`src/rtl/rr_arbiter.sv`:
```
// Round-robin arbiter: one registered one-hot grant at a time, rotating priority
// pointer, optional hold limit with a revoke pulse when a grant times out.
module rr_arbiter #(
  parameter int number_ports = 2,
  parameter int max_hold = 0,
  localparam int W = $clog2(number_ports)
) (
  input  logic                    clk,
  input  logic                    rst_n,
  input  logic [number_ports-1:0] request,
  output logic [number_ports-1:0] grant,
  output logic                    grant_valid,
  output logic [W-1:0]            chosen,
  output logic                    revoked
);

  localparam int HW = (max_hold > 1) ? $clog2(max_hold) : 1;
  localparam logic [HW-1:0] HOLD_LAST = HW'((max_hold > 0) ? max_hold - 1 : 0);
  localparam logic [HW-1:0] HOLD_SAT = '1;
  localparam logic [W-1:0] PORT_LAST = W'(number_ports - 1);
  localparam logic [number_ports-1:0] ONE_HOT0 = number_ports'(1);

  localparam logic [0:0] IDLE  = 1'b0;
  localparam logic [0:0] GRANT = 1'b1;

  logic [0:0]    state;
  logic [W-1:0]  ptr;
  logic [HW-1:0] hold_cnt;
  logic [W-1:0]  winner;
  logic [W:0]    slot;
  logic [W-1:0]  next_ptr;
  logic          timeout;

  // Scan from the highest rotated offset down so the lowest requesting offset wins;
  // the slot is folded back below number_ports so non-power-of-two sizes never overrun.
  always_comb begin
    winner = '0;
    slot   = '0;
    for (int i = number_ports - 1; i >= 0; i--) begin
      slot = {1'b0, ptr} + (W+1)'(i);
      if (slot >= (W+1)'(number_ports)) slot = slot - (W+1)'(number_ports);
      if (request[slot[W-1:0]]) winner = slot[W-1:0];
    end
  end

  assign next_ptr    = (chosen == PORT_LAST) ? '0 : chosen + 1'b1;
  assign timeout     = (max_hold != 0) && (hold_cnt == HOLD_LAST);
  assign grant_valid = |grant;

  always_ff @(posedge clk or negedge rst_n) begin
    if (!rst_n) begin
      state    <= IDLE;
      ptr      <= '0;
      hold_cnt <= '0;
      grant    <= '0;
      chosen   <= '0;
      revoked  <= 1'b0;
    end else begin
      revoked <= 1'b0;
      case (state)
        IDLE: begin
          if (|request) begin
            grant    <= ONE_HOT0 << winner;
            chosen   <= winner;
            hold_cnt <= '0;
            state    <= GRANT;
          end
        end
        GRANT: begin
          // A drop coinciding with the timeout is an ordinary release, not a revoke.
          if (!request[chosen]) begin
            grant <= '0;
            ptr   <= next_ptr;
            state <= IDLE;
          end else if (timeout) begin
            grant   <= '0;
            ptr     <= next_ptr;
            revoked <= 1'b1;
            state   <= IDLE;
          end else if (hold_cnt != HOLD_SAT) begin
            hold_cnt <= hold_cnt + 1'b1;
          end
        end
      endcase
    end
  end

endmodule

```
`config.mk`:
```
export PLATFORM = ihp-sg13g2
export DESIGN_NAME = rr_arbiter
export DESIGN_NICKNAME = d
export VERILOG_FILES = /design/src/rtl/rr_arbiter.sv
export SDC_FILE = /design/constraint.sdc
export NUM_CORES = 1
export LEC_CHECK = 0
export ABC_AREA = 1
export BUFFER_PORTS_ARGS = -buffer_cell sg13g2_buf_2
export CAP_MARGIN = 5
export CORE_AREA = 25 25 88 91
export DETAILED_ROUTE_END_ITERATION = 8
export DIE_AREA = 0 0 113 116
export PLACE_DENSITY = 0.3
export SETUP_SLACK_MARGIN = 0.4
export SLEW_MARGIN = 20
export SYNTH_ARGS = -nofsm -noshare
export SYNTH_HDL_FRONTEND = slang
export SYNTH_SLANG_ARGS = --single-unit
export TNS_END_PERCENT = 5
```
`constraint.sdc`:
```
create_clock -name clk -period 0.8 [get_ports clk]
set_clock_uncertainty 0.05 [all_clocks]
set_input_delay 0.16 -clock clk [delete_from_list [all_inputs] [get_ports clk]]
set_output_delay 0.16 -clock clk [all_outputs]
set_load 0.1 [all_outputs]
```
# --- Word level (Yosys, flattened, before mapping) ---
# Cells that the tools add are included.
classes:
  bitwise: 2
  eq_ne: 2
  n_addsub: 4
  shifts: 1
  multipliers: 0
  reduce_logical: 5
  muxes: 18
  div: 0
  n_lt_le_gt_ge: 5
ops:
  columns: ["cell", "n"]
  rows:
  - ["2-to-1 mux 1 bit", 14]
  - ["< comparator 1 x 2 -> 1 bit, second input constant", 3]
  - ["AND reduction 2 bit", 3]
  - ["2-to-1 mux 2 bit", 2]
  - ["inequality test 2 bit, second input constant", 2]
  - ["case mux 2 bit (2 select lines)", 1]
  - ["OR reduction 2 bit", 2]
  - ["adder 1 x 1 -> 2 bit, second input constant", 1]
  - [">= comparator 1 x 2 -> 1 bit, second input constant", 1]
  - [">= comparator 2 bit, second input constant", 1]
  - ["NOT 1 bit", 2]
  - ["case mux 1 bit (2 select lines)", 1]
  - ["<< shifter 1 x 1 -> 2 bit, first input constant", 1]
  - ["subtractor 1 bit, second input constant", 2]
  - ["adder 1 bit, second input constant", 1]
totals:
  input_bits: 4
  ramBits: 0
  mem_count: 0
  out_inout_bits: 5
  rom_bits: 0
  latchBits: 0
  wordCells: 41
  ff_bits: 5

# --- Depth between registers and ports, before layout ---
depth:
  ltp_word: 10
  depth_mapped: 6
  ltp_nobuf: 6

# --- Worst setup path before layout ---
# Ideal clock, no wire load.
synth_path:
  path_type: "register to output"
  start: "register grant[0]"
  end: "output grant_valid"
  path_buffers: 0
  required_time_ps: 590
  slack_ps: -302
  stages_incl_launch_ff: 2
  t_arrival_ps: 892
  cell_sequence: "dfrbpq_1 or2_1"
synth_via:
  elab_chain_cells: 1
synth_rtl:
  columns: ["item", "line", "rtl"]
  rows:
  - ["start: declaration", "11", "output logic [number_ports-1:0] grant,"]
  - ["start signal: assignment", "63", "grant <= ONE_HOT0 << winner;"]
  - ["OR reduction 2 bit", "48", "assign grant_valid = |grant;"]
  - ["end: declaration", "12", "output logic grant_valid,"]
# Every way passes these cells.

# --- Final worst setup path ---
layout_path:
  start: "register grant[1]"
  end: "output grant_valid"
# Same word-level chain as after synthesis.

==> impl_metrics.json <==
{
  "hold_viol_final": 0,
  "portBuffers": 7,
  "pre_cts_slack_ps": 33.4,
  "antenna_cells": 0,
  "syn_area_um2": 450,
  "rsz0062_at_grt": "yes",
  "route.detailed.drc": 0,
  "cts_root_buf": "buf_2",
  "startpoint_type": "flop",
  "yosysWarnings": 1,
  "min_path_type": "in2reg",
  "grt_overflow_total": 0,
  "grt_max_degree": 7,
  "netlist.area_leader.share": 0.544,
  "cts_hold_buf": 0,
  "tightest_slew_ps": 223,
  "post-route-min-period_ps": 796,
  "drtIter0Drc": 30,
  "fmax_mhz": 1260,
  "synth_cell_types": 12,
  "p_per_area_nw_per_um2": 2320,
  "total_power_mw": 1.53,
  "drv_fanout": 0,
  "yosysTopAreaCell": "dfrbpq_1",
  "routed_wl_um": 956,
  "vdd_drop_max_mv": 3.19,
  "syn_nets": 36,
  "cellLeakagePower_nw": 211,
  "cts_max_path_buffers": 2,
  "worst_setup_path_end_kind": "output port",
  "fin_ws_ps": 4.39,
  "netlist_instances": 32,
  "whs_ps": 169,
  "worstPathArrival_ps": 590,
  "ys_seq_area_frac": 0.544,
  "slew_violations": 0,
  "dieArea_um2": 13100,
  "critPathMaxFanout": 3,
  "wire_per_inst_um": 21.2,
  "io_pins": 9,
  "die_w_um": 113,
  "finalCritPeriodShare": 0.995,
  "placed_area_um2": 535,
  "dp_cells": 40,
  "start_util": 0.112,
  "via_count": 211,
  "instances_no_fill": 45,
  "setup_viol_count_final": 0,
  "hpwlAfterDp_um": 778,
  "cts_tree": "done",
  "clk-insertion-delay-late_ps": 140,
  "clk_pin_slew_ps": 40,
  "cp.required_ps": 590,
  "final_nets": 50,
  "via_per_inst": 4.69,
  "tapCellCount": 0,
  "grt_pass1_vias": 225,
  "cts_buffers": 3,
  "antenna_found_initial": 0,
  "critical_path_class": "reg2out",
  "clock-sinks": 5,
  "routabilityCongestion": 0.471,
  "grt_pass1_wl_mm": 1.53,
  "tns_ps": 0,
  "multi_input_area_um2": 174,
  "post-route-util": 0.165,
  "htree_levels": 1,
  "areaGrowthSynthToFinish_pct": 46.8,
  "ys_ff_latch": 5,
  "rows": 17,
  "fin_area_um2": 660,
  "max-cap-violations": 0,
  "drive_gt1_frac": 0.511,
  "drt-pass1-iter-count": 4,
  "outcome": "finished, final reports clean",
  "num-fill-cells": 305,
  "grtUsageTotal": 0.0124,
  "syn_avg_cell_area_um2": 14.1,
  "max-slew-margin-rel": 0.911,
  "yosys-top-cells-area": "dfrbpq_1 (54%), nand2_1 (15%), inv_1 (6.0%)",
  "core_area_um2": 4010,
  "antenna_left": 0,
  "seqCellArea_um2": 250,
  "die_h_um": 116
}
-- cell families after synthesis --
logic type | Yosys count | synth area share
compound gates | 4 | 0.0806
buf+inv | 7 | 0.0927
simple gates | 15 | 0.266
other cells | 1 | 0.0161
flops | 5 | 0.544
-- worst paths after layout --
check	cells past startpoint	end	slack, ps	start
setup / recovery	2	grant_valid	4	grant[1]$_DFFE_PN0P_
hold / removal	3	state$_DFF_PN0_	170	request[0]
setup reg to reg	7	grant[0]$_DFFE_PN0P_	80	chosen$_DFFE_PN0P_
hold reg to reg	2	ptr$_DFFE_PN0P_	250	ptr$_DFFE_PN0P_
max in group asynchronous	1	ptr$_DFFE_PN0P_	490	rst_n
min in group asynchronous	1	grant[1]$_DFFE_PN0P_	190	rst_n
-- cell usage in the layout, fill, tap and decap left out --
cell      instances
dfrbpq_2          3
nor2_1            1
dfrbpq_1          2
buf_1             1
buf_16            1
inv_1             5
a21oi_1           1
a21oi_2           1
o21ai_1           2
buf_2             8
nand2_1           6
buf_8             2
nand2_2           4
buf_4             1
nand3_1           3
inv_2             2
tielo             1
or2_2             1
-- registers in the layout (all words and copies together) (netlist names) --
| name | count |
|---|---|
| ptr | 1 |
| state | 1 |
| chosen | 1 |
| grant | 2 |
-- power breakdown --
part	internal, mW	switching (mW)
registers	0.502	0.0588
clock network	0.0772	0.0633
logic	0.324	0.505
total	0.903	0.627
-- area by class of cell --
type                       count  share of cell area
timing repair buffer          10               0.242
clock inverter                 1             0.00824
clock buffer                   3              0.0412
multi-input combinational     19               0.264
tie                            1              0.0110
sequential                     5               0.379
inverter                       6              0.0549
-- critical path, cell delays in order, from the launching register on --
cell and delay (ps):
dfrbpq_2 190, or2_2 140, buf_8 110
-- Yosys cell counts (all sizes together) --
| library cell | count |
|---|---|
| nand2 | 10 |
| inv | 6 |
| dfrbpq | 5 |
| nand3 | 3 |
| a21oi | 2 |
| o21ai | 2 |
| buf | 1 |
| nor2 | 1 |
| or2 | 1 |
| tielo | 1 |
-- metal layers --
metal   vias to the layer above  routed length [um]  GRT usage
Metal1                      126                   -          -
Metal3                        2                 411     0.0216
Metal5                        -                   0          0
Metal2                       83                 533     0.0285
Metal4                        0                  10          0
-- timing repair --
action | 4_1_cts | 5_1_grt
pin swaps | 2 | 2
setup buffers | 0 | 1
endpoints found under the hold margin | 0 | 0
endpoints found under the setup margin | 9 | 9
resized for setup | 10 | 0
Power figures use the tool's default switching activity.
